[config.mk]
export PLATFORM = ihp-sg13g2
export DESIGN_NAME = led_pwm_sequencer
export DESIGN_NICKNAME = d
export VERILOG_FILES = /design/src/rtl/led_pkg.sv /design/src/rtl/led_pwm_channel.sv /design/src/rtl/led_pwm_sequencer.sv
export SDC_FILE = /design/constraint.sdc
export NUM_CORES = 1
export LEC_CHECK = 0
export BUFFER_PORTS_ARGS = -buffer_cell sg13g2_buf_2
export CORE_ASPECT_RATIO = 0.9
export CORE_MARGIN = 24
export CORE_UTILIZATION = 55
export CTS_BUF_LIST = sg13g2_buf_16
export CTS_CLUSTER_DIAMETER = 50
export DETAILED_ROUTE_END_ITERATION = 10
export GPL_TIMING_DRIVEN = 0
export PLACE_DENSITY = 0.7
export SYNTH_ARGS = -nofsm -noshare
export SYNTH_HDL_FRONTEND = slang
export SYNTH_SLANG_ARGS = --single-unit
[constraint.sdc]
create_clock -name clk -period 3.5 [get_ports clk]
set_input_delay 0 -clock clk [delete_from_list [all_inputs] [get_ports clk]]
set_output_delay 0 -clock clk [all_outputs]
set_load 0.005 [all_outputs]
[src/rtl/led_pkg.sv]
// Shared types and constants for the RGB LED PWM sequencer.
package led_pkg;

    typedef enum logic [1:0] {
        STATIC    = 2'd0,
        RAMP_UP   = 2'd1,
        RAMP_DOWN = 2'd2
    } breath_state_t;

    typedef logic [7:0] duty_t;

    localparam int NUM_LED_CH = 3;
    localparam int CH_R       = 0;
    localparam int CH_G       = 1;
    localparam int CH_B       = 2;

    localparam duty_t DUTY_MAX = 8'hFF;

endpackage

[src/rtl/led_pwm_channel.sv]
// One PWM channel: shadow/active duty pair, brightness scaling, optional
// gamma shaping and the counter compare that produces the registered pwm bit.
// Build option: LED_PWM_GAMMA_EN adds a gamma stage (pwm latency 2 from cnt).
module led_pwm_channel
    import led_pkg::*;
(
    input  logic       clk,
    input  logic       rst,
    input  logic       wr_en,
    input  duty_t      wr_duty,
    input  logic       wrap,
    input  logic       breathing,
    input  logic [7:0] brightness,
    input  logic [7:0] cnt,
    output logic       pwm
);

    duty_t      shadow;
    duty_t      active;
    duty_t      eff_p0;
    duty_t      lvl_cmp;
    logic [7:0] cnt_cmp;

    // Scale a duty by global brightness: (d * (b + 1)) >> 8, never exceeds d.
    function automatic duty_t scale(input duty_t d, input logic [7:0] b);
        logic [15:0] prod;
        prod = {8'd0, d} * ({8'd0, b} + 16'd1);
        return duty_t'(prod >> 8);
    endfunction

    // Shadow takes every write; active only changes at the period wrap so the
    // output never glitches mid-period. A write landing on the wrap goes straight through.
    always_ff @(posedge clk) begin
        if (rst) begin
            shadow <= '0;
            active <= '0;
        end else begin
            if (wr_en) shadow <= wr_duty;
            if (wrap)  active <= wr_en ? wr_duty : shadow;
        end
    end

    assign eff_p0 = breathing ? scale(active, brightness) : active;

`ifdef LED_PWM_GAMMA_EN
    duty_t      lvl_p1;
    logic [7:0] cnt_p1;

    // Square-law gamma; full scale stays full and any non-zero level stays visible.
    function automatic duty_t gamma(input duty_t e);
        logic [15:0] sq;
        duty_t       g;
        sq = {8'd0, e} * {8'd0, e};
        g  = duty_t'(sq >> 8);
        if (e == DUTY_MAX)
            g = DUTY_MAX;
        else if ((e != '0) && (g == '0))
            g = 8'd1;
        return g;
    endfunction

    // p0 -> p1: gamma level and the counter are delayed together so the compare stays aligned.
    always_ff @(posedge clk) begin
        if (rst) begin
            lvl_p1 <= '0;
            cnt_p1 <= '0;
        end else begin
            lvl_p1 <= gamma(eff_p0);
            cnt_p1 <= cnt;
        end
    end

    assign lvl_cmp = lvl_p1;
    assign cnt_cmp = cnt_p1;
`else
    assign lvl_cmp = eff_p0;
    assign cnt_cmp = cnt;
`endif

    // Compare stage: full scale is solid on, zero never fires.
    always_ff @(posedge clk) begin
        if (rst)
            pwm <= 1'b0;
        else
            pwm <= (lvl_cmp == DUTY_MAX) || (cnt_cmp < lvl_cmp);
    end

endmodule

[src/rtl/led_pwm_sequencer.sv]
// RGB LED PWM sequencer: prescaler, 8-bit PWM counter, duty write port and
// the breathing brightness FSM; three led_pwm_channel instances make the bits.
// Build option: LED_PWM_GAMMA_EN enables per-channel gamma (see led_pwm_channel).
module led_pwm_sequencer
    import led_pkg::*;
#(
    parameter int PRESC_DIV      = 12,
    parameter int BREATH_PERIODS = 4
) (
    input  logic       clk,
    input  logic       rst,
    input  logic       wr_valid,
    output logic       wr_ready,
    input  logic [1:0] wr_chan,
    input  logic [7:0] wr_duty,
    input  logic       breathe_en,
    output logic [2:0] pwm,
    output logic       period_start,
    output logic [7:0] brightness
);

    localparam int PW = (PRESC_DIV > 1) ? $clog2(PRESC_DIV) : 1;
    localparam int SW = (BREATH_PERIODS > 1) ? $clog2(BREATH_PERIODS) : 1;
    localparam logic [PW-1:0] PRESC_LAST = PW'(PRESC_DIV - 1);
    localparam logic [SW-1:0] STEP_LAST  = SW'(BREATH_PERIODS - 1);

    logic [PW-1:0]           presc;
    logic [7:0]              cnt;
    logic                    tick;
    logic                    wrap;
    logic                    accept;
    logic [NUM_LED_CH-1:0]   wr_en;
    logic                    breathing;

    breath_state_t           state;
    breath_state_t           state_nx;
    logic [7:0]              bright_nx;
    logic [SW-1:0]           step;
    logic [SW-1:0]           step_nx;

    assign tick         = (presc == PRESC_LAST);
    assign wrap         = tick && (cnt == 8'hFF);
    assign period_start = wrap;
    assign accept       = wr_valid && wr_ready;
    assign breathing    = (state != STATIC);

    // Prescaler and PWM counter; the counter advances once per prescaler tick.
    always_ff @(posedge clk) begin
        if (rst) begin
            presc <= '0;
            cnt   <= '0;
        end else begin
            presc <= tick ? '0 : presc + PW'(1);
            if (tick) cnt <= cnt + 8'd1;
        end
    end

    // Write port is held off during reset and always ready afterwards.
    always_ff @(posedge clk) begin
        if (rst)
            wr_ready <= 1'b0;
        else
            wr_ready <= 1'b1;
    end

    for (genvar c = 0; c < NUM_LED_CH; c++) begin : g_ch
        assign wr_en[c] = accept && (wr_chan == 2'(c));

        led_pwm_channel u_ch (
            .clk        (clk),
            .rst        (rst),
            .wr_en      (wr_en[c]),
            .wr_duty    (wr_duty),
            .wrap       (wrap),
            .breathing  (breathing),
            .brightness (brightness),
            .cnt        (cnt),
            .pwm        (pwm[c])
        );
    end

    // Breathing FSM state, brightness and period-step counter.
    always_ff @(posedge clk) begin
        if (rst) begin
            state      <= STATIC;
            brightness <= 8'hFF;
            step       <= '0;
        end else begin
            state      <= state_nx;
            brightness <= bright_nx;
            step       <= step_nx;
        end
    end

    // Next-state logic: only evaluated at the wrap; disabling breathing beats a pending step,
    // and the ramps turn around exactly at 255 and 0 so brightness never wraps.
    always_comb begin
        state_nx  = state;
        bright_nx = brightness;
        step_nx   = step;
        if (wrap) begin
            case (state)
                STATIC: begin
                    if (breathe_en) begin
                        state_nx  = RAMP_UP;
                        bright_nx = 8'h00;
                        step_nx   = '0;
                    end
                end
                RAMP_UP, RAMP_DOWN: begin
                    if (!breathe_en) begin
                        state_nx  = STATIC;
                        bright_nx = 8'hFF;
                        step_nx   = '0;
                    end else if (step == STEP_LAST) begin
                        step_nx = '0;
                        if (state == RAMP_UP) begin
                            bright_nx = brightness + 8'd1;
                            if (brightness == 8'hFE) state_nx = RAMP_DOWN;
                        end else begin
                            bright_nx = brightness - 8'd1;
                            if (brightness == 8'h01) state_nx = RAMP_UP;
                        end
                    end else begin
                        step_nx = step + SW'(1);
                    end
                end
                default: begin
                    state_nx  = STATIC;
                    bright_nx = 8'hFF;
                    step_nx   = '0;
                end
            endcase
        end
    end

endmodule

Yosys cells after proc, flatten, opt, wreduce, memory -nomap -nowiden
Cells that the tools add are included.
{ "totals": {"register_bits": 76, "in_bits": 14, "out_inout_bits": 13, "elab_cells": 82} }
{ "classes": {"add_sub_neg": 6, "multipliers": 3, "magnitude_cmp": 3, "n_eq_ne": 16, "mux": 23, "n_reduce_logical": 16} }
{ "ops": {"columns": ["operator", "count"], "rows": [
  ["$mux W8", 10],
  ["$mul A8 B16 Y16", 3],
  ["$eq A8 B8 Y1 const B", 5],
  ["$lt A8 B8 Y1", 3],
  ["$mux W2", 9],
  ["$add A8 B1 Y8 const B", 2],
  ["$pmux W8 S2", 1],
  ["$add A8 B1 Y9 const B", 1],
  ["$eq A8 B1 Y1 const B", 1],
  ["$ne A4 B4 Y1 const B", 2],
  ["$pmux W2 S2", 2],
  ["$sub A8 B1 Y8 const B", 1],
  ["$eq A2 B2 Y1 const B", 3],
  ["$logic_and A1 B1 Y1", 5],
  ["$reduce_and A5 Y1", 1],
  ["$add A4 B1 Y4 const B", 1],
  ["$eq A2 B1 Y1 const B", 2],
  ["$eq A4 B4 Y1 const B", 1],
  ["$logic_not A2 Y1", 2],
  ["$reduce_or A2 Y1", 2],
  ["$logic_or A1 B1 Y1", 3],
  ["$ne A3 B3 Y1 const B", 1],
  ["$reduce_and A3 Y1", 1],
  ["$add A2 B1 Y2 const B", 1],
  ["4 further kinds", 4]
]} }

Logic depth before layout (Yosys ltp)
Gate-level depths: netlist of run 1.
{ "depth": {"depth_word": 6, "mapped_depth": 30, "mapped_depth_nobuf": 20} }

By module
Synthesis of run 1 repeated with hierarchy kept, for this count alone.
{ "unflattened": {"cells_unflattened": 2523, "hier_area_um2": 27795.1} }
{ "modules_own_cells": {"columns": ["mod", "instances", "cells_each", "area_each_um2", "seq_area_each_um2"], "rows": [
  ["led_pwm_channel", 3, 775, 8323.4, 832.8],
  ["led_pwm_sequencer", 1, 198, 2824.9, 1224.7]
]} }

Worst setup path after synthesis of run 1
OpenSTA, ideal clock, no wires.
{ "synth_timing": {"kind": "reg2reg", "from": "register brightness[1]", "to": "register g_ch[2].u_ch.pwm", "setup_time_ns": 0.135, "arrival_time_ns": 3.109, "t_required_ns": 3.365, "setup_slack_ns": 0.256, "stages_incl_launch_ff": 27, "n_path_buf": 6, "period_less_slack_ns": 3.244, "cell_sequence": "dfrbpq_1 > buf_16 > nand4_1 > buf_4 > buf_16 > o21ai_1 > buf_4 > nand2_2 > buf_8 > nand2_2 > xor2_1 > xor2_1 > xnor2_1 > xor2_1 > o21ai_1 > and4_1 > buf_2 > a221oi_1 > nor4_2 > o21ai_1 > o21ai_1 > mux2_1 > nor4_2 > nor2_2 > nand2_1 > nand2_2 > nor4_2"} }
{ "synth_via": {"elab_chain_cells": 5, "word_cells_on_any_way": 6, "classes_between": "add/sub: 1; mul: 1; order compare: 1; eq/ne: 1; mux: 1; reduce/logical: 1"} }
{ "synth_lines": {"columns": ["element", "line", "text"], "rows": [
  ["start: declaration", "led_pwm_sequencer.sv:19", "output logic [7:0] brightness"],
  ["start signal: assignment", "led_pwm_sequencer.sv:90", "brightness <= bright_nx;"],
  ["$add A8 B1 Y9 *", "led_pwm_channel.sv:27", "prod = {8'd0, d} * ({8'd0, b} + 16'd1);"],
  ["$mul A8 B16 Y16 *", "led_pwm_channel.sv:27", null],
  ["$mux W8 *", "led_pwm_channel.sv:43", "assign eff_p0 = breathing ? scale(active, brightness) : active;"],
  ["$lt A8 B8 Y1 / $eq A8 B8 Y1 (equally long branches)", "led_pwm_channel.sv:85", "pwm <= (lvl_cmp == DUTY_MAX) || (cnt_cmp < lvl_cmp);"],
  ["$logic_or A1 B1 Y1 *", "led_pwm_channel.sv:85", null],
  ["end signal: assignment", "led_pwm_channel.sv:85", null],
  ["end: declaration", "led_pwm_channel.sv:15", "output logic pwm"]
]} }
Every way passes the cells marked *; elsewhere a longest branch is shown, timed or not.
A chain may end at the register's enable or synchronous reset.

Worst setup path in the final report of run 1
Same ends and word-level chain as after synthesis.

==> flow_summary.ini, run 1 <==
[outcome]
status = complete, but fails checks
violations = fanout limit, setup timing

[drt]
routed-via-count = 21000
wirelength_mm = 98.1
routedWlPerCell_um = 33.2
drtIter0Drc = 2851
dr.pass1.iters = 5
vias_per_cell = 7.10
postRouteAntennaNets = 0
drc = 0

[die]
fp-row-count = 54
ios = 27
initial_utilization = 0.562
chipWidth_um = 280
dieHeight_um = 256
core_area_um2 = 47200
taps = 0
die_area_um2 = 71700

[clock_network]
cts.sinks = 76
clockBufferDepth = 2
path_clk_slew_ns = 0.03
cts_root_buf = buf_16
cts_tree = built
htreeDepth = 4
clk_latency_ns = 0.22
numCtsBuffers = 17

[synth]
ys_warn_count = 1
synth_flop_cell = dfrbpq_1
yosys.area_share.xor_xnor = 0.108
synthesis.instances = 2424
synth_most_common_cell = nand2_1
yosysTopAreaCell = dfrbpq_1
muxShareOfSynthArea = 0.0253
synth_comb_area_leader = simple AND/OR/NAND/NOR gates
syn_area_per_cell_um2 = 11.0
ys_top_cells_by_area = dfrbpq_1 (14%), a21oi_1 (8.7%), xnor2_1 (8.0%), nand2_1 (7.9%), o21ai_1 (7.4%)
synth-seq-cells = 76
yosys-top-cells-count = nand2_1 (289), a21oi_1 (254), o21ai_1 (218), buf_1 (204), nor2_1 (180)
ys_seq_area_frac = 0.140
mappedNetlistArea_um2 = 26600
yosys.area.top_type_share = 0.140
synth_cell_types = 39
synth-compound-area-share = 0.260
yosys.area_share.simple = 0.352

[power]
vdd_ir_drop_max_uv = 2530
power_mw = 2.30
power_density_nw_per_um2 = 70.2
leakagePower_nw = 1100

[flow_run]
cap_violations = 0

[finish]
post-route-util = 0.693
diodes = 0
instances_no_fill = 2953
fillers = 2491
final_nets = 2965
syn_to_final_growth_pct = 23.2
drive_above_1_share = 0.124

[global_routing]
antenna_found_initial = 0
grtUsagemetal3 = 0.282
gr-total-overflow = 0
grtUsagemetal2 = 0.368
grt_use_total = 0.174
grt_pass1_vias = 19100
grt.metal4_usage = 0.0426
grt_max_degree = 17
grt-busiest-layer = Metal2
grt_pass1_wl_mm = 141

[critical_path]
crit_type = flop to flop
crit_slowest_cell = xor2_1
end_kind = flop
crit_arrival_ns = 3.98
path_delay_family = simple AND/OR/NAND/NOR gates
critical-path-max-stage-delay_ns = 0.21
crit_buf_inv = 10
start_kind = flop
cp_data_required_time_ns = 3.58
worstPathMaxFanout = 7
crit_top_cell = buf_16

[timing]
fin_crit_sh = 1.12
clock_skew_ns = 0.00728
drv_slew = 0
fmax_mhz = 256
tightest_slew_ns = 0.370
drv_fanout = 1
rsz0062_at_grt = true
tns_ns = -1.06
setup_viol = 3
slew_headroom = 0.852
setup_slack_ns = -0.403
hold_viol = 0
finalCriticalPeriod_ns = 3.90
fin_hold_ws_ns = 0.0942

[min_path]
hold_class = input port to flop

[placement]
portBuffers = 25
dp_cells = 2702
post-dp-hpwl_mm = 76.8
gp_congestion = 0.618
==> per-layer routing <==
layer	vias to the layer above	share of wire	routed length (um)
Metal2	9192	0.36	35500
Metal1	9397	-	-
Metal5	-	0.038	3750
Metal4	311	0.17	16500
Metal3	2059	0.43	42300
==> path summary, 6_finish.rpt <==
check,from,end,slack [ns],depth (start not counted)
worst min-delay path,breathe_en,step[0],0.09,4
worst max-delay path,brightness[1],g_ch[2].u_ch.pwm,-0.40,29
worst min register to register,g_ch[2].u_ch.shadow[1],g_ch[2].u_ch.shadow[1],0.31,2
worst max register to register,brightness[1],g_ch[2].u_ch.pwm,-0.40,29
==> stage by stage <==
stage / setup slack (ns) / cell area, um2
floorplan: 0.256 / 27100
global placement: -0.469 / 27300
detailed placement: -1.39 / 28600
CTS: -0.268 / 31700
global route: -0.559 / 32700
finish: -0.403 / 32700
==> worst min-delay path, delay by kind of cell <==
kind                   cells  cell delay, ns
AOI/OAI and AO/OA          2            0.12
buffers and inverters      1            0.06
and+or+nand+nor            1            0.08
==> state kept, by name, summed over array words and instances, names as in the netlist <==
name              flops
g_ch.u_ch.active     24
step                  2
brightness            8
cnt                   8
presc                 4
state                 2
wr_ready              1
g_ch.u_ch.pwm         3
g_ch.u_ch.shadow     24
==> kinds of logic (layout without fill, tap and decap cells) <==
logic type             Yosys count  count (layout)
flip-flops                      76              76
buffers and inverters          362             816
AO/OA/AOI/OAI                  685             685
XOR/XNOR                       198             198
multiplexers                    37              37
other                            1              76
AND/OR/NAND/NOR               1065            1065
==> power by group <==
group          internal (mW)  switching (mW)
combinational         0.0221          0.0446
sequential              1.17         0.00208
clock                  0.704           0.349
==> final cells by class <==
type | instances | area (um2) | area share
Timing Repair Buffer | 446 | 4280 | 0.131
Inverter | 74 | 417 | 0.0128
Clock buffer | 17 | 771 | 0.0236
Multi-Input combinational cell | 1985 | 20100 | 0.614
Tie cell | 76 | 552 | 0.0169
Buffer | 275 | 2870 | 0.0877
Clock inverter | 4 | 21.8 | 0.000665
Sequential cell | 76 | 3730 | 0.114
==> timing repair <==
action	in CTS	in global routing
hold buffers	8	0
gates resized for setup	214	83
setup buffers	155	85
endpoints found under the hold margin	16	0
pin swaps	144	127
setup endpoints to repair	3	3
==> placed cells by master (no fill, tap or decap), drive strengths merged <==
cell / count
nor3: 72
nand4: 57
o21ai: 218
inv: 78
and2: 81
nor2: 185
or3: 15
tiehi: 76
nor2b: 37
nand3b: 28
nand2: 292
xor2: 51
a22oi: 98
a21oi: 260
a21o: 57
nor4: 17
a221oi: 52
or2: 38
nand3: 124
buf: 730
and4: 11
and3: 21
dfrbpq: 76
dlygate4sd3: 8
mux2: 37
nand2b: 81
or4: 6
xnor2: 147
No activity file was read; power rests on OpenSTA's default activity.
==> run 2, diff against run 1 <==
- ABC_AREA: unset -> 1
- CAP_MARGIN: unset -> 20
==> run 2 against run 1 <==
  * The run still ends with fanout limit, setup timing unresolved
  * Global-route usage shrank 6.0 points
  * Largest cell class unchanged
  * First-iteration DRC count down 73%
  * Sequential share of layout area grew 4.8 points
  * Critical endpoint unchanged
  * Combinational power decreased by 22%
  * Cell count fell by 26%
  * Critical path type unchanged
==> flow_summary.ini, run 2 <==
[synth]
synth_cell_types = 35
yosys.area.top_type_share = 0.187
synth_flop_cell = dfrbpq_1
synth-seq-cells = 76
yosys-top-cells-count = nand2_1 (468), inv_1 (218), nor2_1 (212), nand3_1 (174), a21oi_1 (132)
ys_warn_count = 1
ys_top_cells_by_area = dfrbpq_1 (19%), nand2_1 (17%), xnor2_1 (8.0%), nand3_1 (7.9%), nor2_1 (7.7%)
yosysTopAreaCell = dfrbpq_1
ys_seq_area_frac = 0.187
syn_area_per_cell_um2 = 10.4
synthesis.instances = 1912
synth_most_common_cell = nand2_1
mappedNetlistArea_um2 = 19900

[timing]
rsz0062_at_grt = true
drv_fanout = 1
setup_viol = 2
fmax_mhz = 278
clock_skew_ns = 0.0150
fin_crit_sh = 1.03
hold_viol = 0
slew_headroom = 0.867
fin_hold_ws_ns = 0.0427
drv_slew = 0
tns_ns = -0.167
setup_slack_ns = -0.103
tightest_slew_ns = 0.333
finalCriticalPeriod_ns = 3.60

[finish]
mostFrequentLayoutCell = nand2_1
mostFrequentLayoutCells = nand2_1 (451), inv_1 (221), nor2_1 (199)
final_nets = 2196
syn_to_final_growth_pct = 15.6
reg.largest.list = g_ch.u_ch.active: 24 flops, g_ch.u_ch.shadow: 24 flops
fillers = 2049
drive_above_1_share = 0.0939
post-route-util = 0.648
final_cell_area_um2 = 23000
instances_no_fill = 2184
diodes = 0

[drt]
routed-via-count = 12800
vias_per_cell = 5.86
dr.pass1.iters = 5
drtIter0Drc = 780
drc = 0
routedWlPerCell_um = 23.0
postRouteAntennaNets = 0
wirelength_mm = 50.3

[die]
ios = 27
dieHeight_um = 229
chipWidth_um = 249
die_area_um2 = 56800
initial_utilization = 0.560
fp-row-count = 47
taps = 0
core_area_um2 = 35600

[placement]
dp_cells = 2061
post_dp_cell_area_um2 = 21100
gp_congestion = 0.487
pre_cts_slack_ns = -0.898
portBuffers = 24
post-dp-hpwl_mm = 40.0

[power]
power_density_nw_per_um2 = 97.2
power_mw = 2.24
vdd_ir_drop_max_uv = 7030
leakagePower_nw = 876

[global_routing]
grt_pass1_vias = 11900
grt_pass1_wl_mm = 75.3
antenna_found_initial = 0
grt_use_total = 0.115
gr-total-overflow = 0
grt_max_degree = 17

[clock_network]
clk_latency_ns = 0.22
cts_root_buf = buf_16
htreeDepth = 4
path_clk_slew_ns = 0.02
cts_tree = built
numCtsBuffers = 17
cts.sinks = 76
clockBufferDepth = 2

[min_path]
min_path_cells = 2
hold_class = input port to flop

[critical_path]
crit_top_cell = xnor2_1
crit_slowest_cell = dfrbpq_2
crit_type = flop to flop
r2r_cells = 38
worstPathMaxFanout = 8
start_kind = flop
cp_data_required_time_ns = 3.59
crit_arrival_ns = 3.70
end_kind = flop
critical-path-max-stage-delay_ns = 0.20

[flow_run]
cap_violations = 0

[outcome]
status = complete, but fails checks
violations = fanout limit, setup timing
==> run 2: cell count changes in the layout (fill, tap and decap cells not counted), moves of 62 or more <==
cell,change
inv_1,+151
a22oi_1,-62
a21oi_1,-114
buf_1,-264
nand2_1,+172
o21ai_1,-150
buf_2,-109
and2_1,-62
==> run 2: path summary, 6_finish.rpt <==
check / endpoint / from / slack (ns)
max: g_ch[2].u_ch.pwm / brightness[1] / -0.10
min: cnt[1] / rst / 0.04
max reg2reg: g_ch[2].u_ch.pwm / brightness[1] / -0.10
min reg2reg: presc[0] / presc[0] / 0.26
==> run 2: report_power, final <==
| part | internal, mW | switching, mW | total (mW) |
|---|---|---|---|
| combinational | 0.0142 | 0.0380 | 0.0524 |
| clock | 0.703 | 0.304 | 1.01 |
| sequential | 1.18 | 0.00218 | 1.18 |
| total | 1.89 | 0.344 | 2.24 |
==> run 2: cells by family after synthesis <==
| family | synth area share |
|---|---|
| XOR/XNOR | 0.138 |
| other | 0.000364 |
| AO/OA/AOI/OAI | 0.118 |
| buffers and inverters | 0.119 |
| multiplexers | 0.00364 |
| flip-flops | 0.187 |
| AND/OR/NAND/NOR | 0.434 |
==> run 2: metal layers <==
layer   vias to the layer above  routed length [um]  global-route usage
Metal2                     5671               22600               0.263
Metal5                        -                 193                   0
Metal1                     6518                   -                   -
Metal3                      584               23400               0.198
Metal4                       23                4100             0.00409
==> run 2: layout make-up <==
| cell class | count | area, um2 | share of cell area |
|---|---|---|---|
| multi-input cells | 1511 | 14000 | 0.608 |
| flip-flops and latches | 76 | 3730 | 0.162 |
| repair buffers | 183 | 1640 | 0.0714 |
| inverters | 225 | 1260 | 0.0548 |
| plain buffers | 92 | 1060 | 0.0461 |
| clock buffers | 17 | 771 | 0.0335 |
| tie cells | 76 | 552 | 0.0240 |
| clock inverters | 4 | 21.8 | 0.000945 |
==> run 2: critical path: cells and delay by family (launching register included) <==
kind	cells	cell delay, ns
AOI/OAI and AO/OA	1	0.12
and+or+nand+nor	18	1.22
DFF	1	0.20
xor gates and xnor gates	7	1.01
buffers and inverters	12	0.93
==> run 2: repair_timing <==
action,4_1_cts,5_1_grt
setup endpoints to repair,3,3
hold buffers,0,0
pin swaps,36,66
setup buffers,64,45
gates resized for setup,51,49
==> run 3, diff against run 2 <==
- SKIP_LAST_GASP: unset -> 1
==> run 3 against run 2 <==
  * Sequential cell count is the same
  * Register-to-register slack is essentially flat
  * The run still ends with fanout limit, setup timing unresolved
  * Largest power group unchanged
  * Global-route usage is the same
  * Largest cell class unchanged
  * Count of clock-buffer cells in the layout is the same
  * Sequential power is essentially flat
==> flow_summary.ini, run 3 (synthesis results as in run 2) <==
[clock_network]
path_clk_slew_ns = 0.02
clk_latency_ns = 0.22
numCtsBuffers = 17
clockBufferDepth = 2
cts.sinks = 76
cts_hold_buffers = 0
cts_tree = built
cts_root_buf = buf_16
htreeDepth = 4

[power]
intPower_mw = 1.89
netSwitchingPower_uw = 345
seq_power_share = 0.526
combPwrFrac = 0.023
power_density_nw_per_um2 = 97.4
netSwitchingFraction = 0.154
pwr-share-clk = 0.450
leakagePower_nw = 877
vdd_ir_drop_max_uv = 7060

[critical_path]
r2r_setup_slack_ns = -0.09
crit_arrival_ns = 3.69
path_delay_family = simple AND/OR/NAND/NOR gates
start_kind = flop
end_kind = flop
cp_data_required_time_ns = 3.60
crit_top_cell = xnor2_1
crit_buf_inv = 12
critical-path-max-stage-delay_ns = 0.20
crit_type = flop to flop
crit_slowest_cell = dfrbpq_2
worstPathMaxFanout = 8

[finish]
ff_latch_area_um2 = 3730
diodes = 0
syn_to_final_growth_pct = 15.4
post-route-util = 0.646
final_cell_area_um2 = 23000
mostFrequentLayoutCell = nand2_1
multi_input_area_um2 = 14000
drive_above_1_share = 0.0884
fillers = 2059
mostFrequentLayoutCells = nand2_1 (456), inv_1 (221), nor2_1 (202)
final_nets = 2196
reg.largest.list = g_ch.u_ch.active: 24 flops, g_ch.u_ch.shadow: 24 flops

[timing]
finalCriticalPeriod_ns = 3.59
fmax_mhz = 278
hold_viol = 0
clock_skew_ns = 0.0160
slew_headroom = 0.855
setup_slack_ns = -0.0936
drv_fanout = 1
tightest_slew_ns = 0.363
setup_viol = 2
fin_crit_sh = 1.03
rsz0062_at_grt = true
drv_slew = 0

[placement]
portBuffers = 24
gp_congestion = 0.487
post_dp_cell_area_um2 = 21100
pre_cts_slack_ns = -0.898
post-dp-hpwl_mm = 40.0

[die]
fp-row-count = 47
core_area_um2 = 35600
ios = 27
die_area_um2 = 56800
taps = 0
chipWidth_um = 249
dieHeight_um = 229
initial_utilization = 0.560

[global_routing]
grt_max_degree = 17
grt_pass1_vias = 11900
grt_pass1_wl_mm = 75.3
gr-total-overflow = 0
antenna_found_initial = 0
grt_use_total = 0.115

[outcome]
violations = fanout limit, setup timing
status = complete, but fails checks

[flow_run]
cap_violations = 0

[drt]
vias_per_cell = 5.88
postRouteAntennaNets = 0
drtIter0Drc = 779
dr.pass1.iters = 5
wirelength_mm = 50.3
routedWlPerCell_um = 23.0
drc = 0
routed-via-count = 12800

[min_path]
hold_class = input port to flop
-- run 3: cell count changes in the layout (fill, tap and decap cells not counted) --
cell     delta
buf_2       -2
nand2_2     -5
nor2_1      +3
a21oi_1     +2
buf_1       +2
nor2_2      -3
nand2_1     +5
a21oi_2     -2
-- run 3: per-layer routing --
| metal | wire, um | track usage | up-vias |
|---|---|---|---|
| Metal1 | - | - | 6518 |
| Metal2 | 22700 | 0.263 | 5710 |
| Metal4 | 3930 | 0.00409 | 31 |
| Metal5 | 271 | 0 | - |
| Metal3 | 23300 | 0.198 | 583 |
-- run 3: worst reg2reg max path, delay by kind of cell (launching register included) --
kind | cells | stage delay, ns
flops | 1 | 0.20
xor+xnor | 7 | 1.01
compound gates | 1 | 0.12
buf+inv | 12 | 0.93
simple gates | 18 | 1.24
-- run 3: cell type report --
type,instances,share of cell area
Multi-Input combinational cell,1511,0.607
Sequential cell,76,0.162
Timing Repair Buffer,183,0.0714
Inverter,225,0.0549
Buffer,92,0.0462
Clock buffer,17,0.0335
Tie cell,76,0.0240
Clock inverter,4,0.000947
-- run 3: power groups by stage --
stage	combinational, mW	clock (mW)	sequential [mW]
finish	0.0523	1.01	1.18
global route	0.0595	1.06	1.18
CTS	0.0513	1.02	1.18
detailed placement	0.0508	0	1.19
global placement	0.0476	0	1.19
floorplan	0.0317	0	1.19
-- run 3: per-stage QoR --
| stage | total power, mW | instances | hold slack [ns] | TNS (ns) |
|---|---|---|---|---|
| 3_5_place_dp | 1.24 | 2061 | 0.236 | -2.51 |
| 2_1_floorplan | 1.22 | 1987 | 0.128 | 0 |
| 4_1_cts | 2.25 | 2143 | 0.0251 | -0.0267 |
| 6_report | 2.24 | 2184 | 0.0388 | -0.159 |
| 3_3_place_gp | 1.23 | 2011 | 0.234 | -0.0851 |
| 5_1_grt | 2.30 | 2184 | 0.0246 | -0.808 |
-- run 3: timing repair --
action,CTS,global route
pin swaps,35,66
setup buffers,64,45
setup endpoints to repair,3,3
gates resized for setup,50,38
-- run 3: path summary, 6_finish.rpt --
path,from,to,cells after the start
min,rst,cnt[1],2
max,brightness[1],g_ch[2].u_ch.pwm,38
max reg2reg,brightness[1],g_ch[2].u_ch.pwm,38
min reg2reg,presc[0],presc[0],1
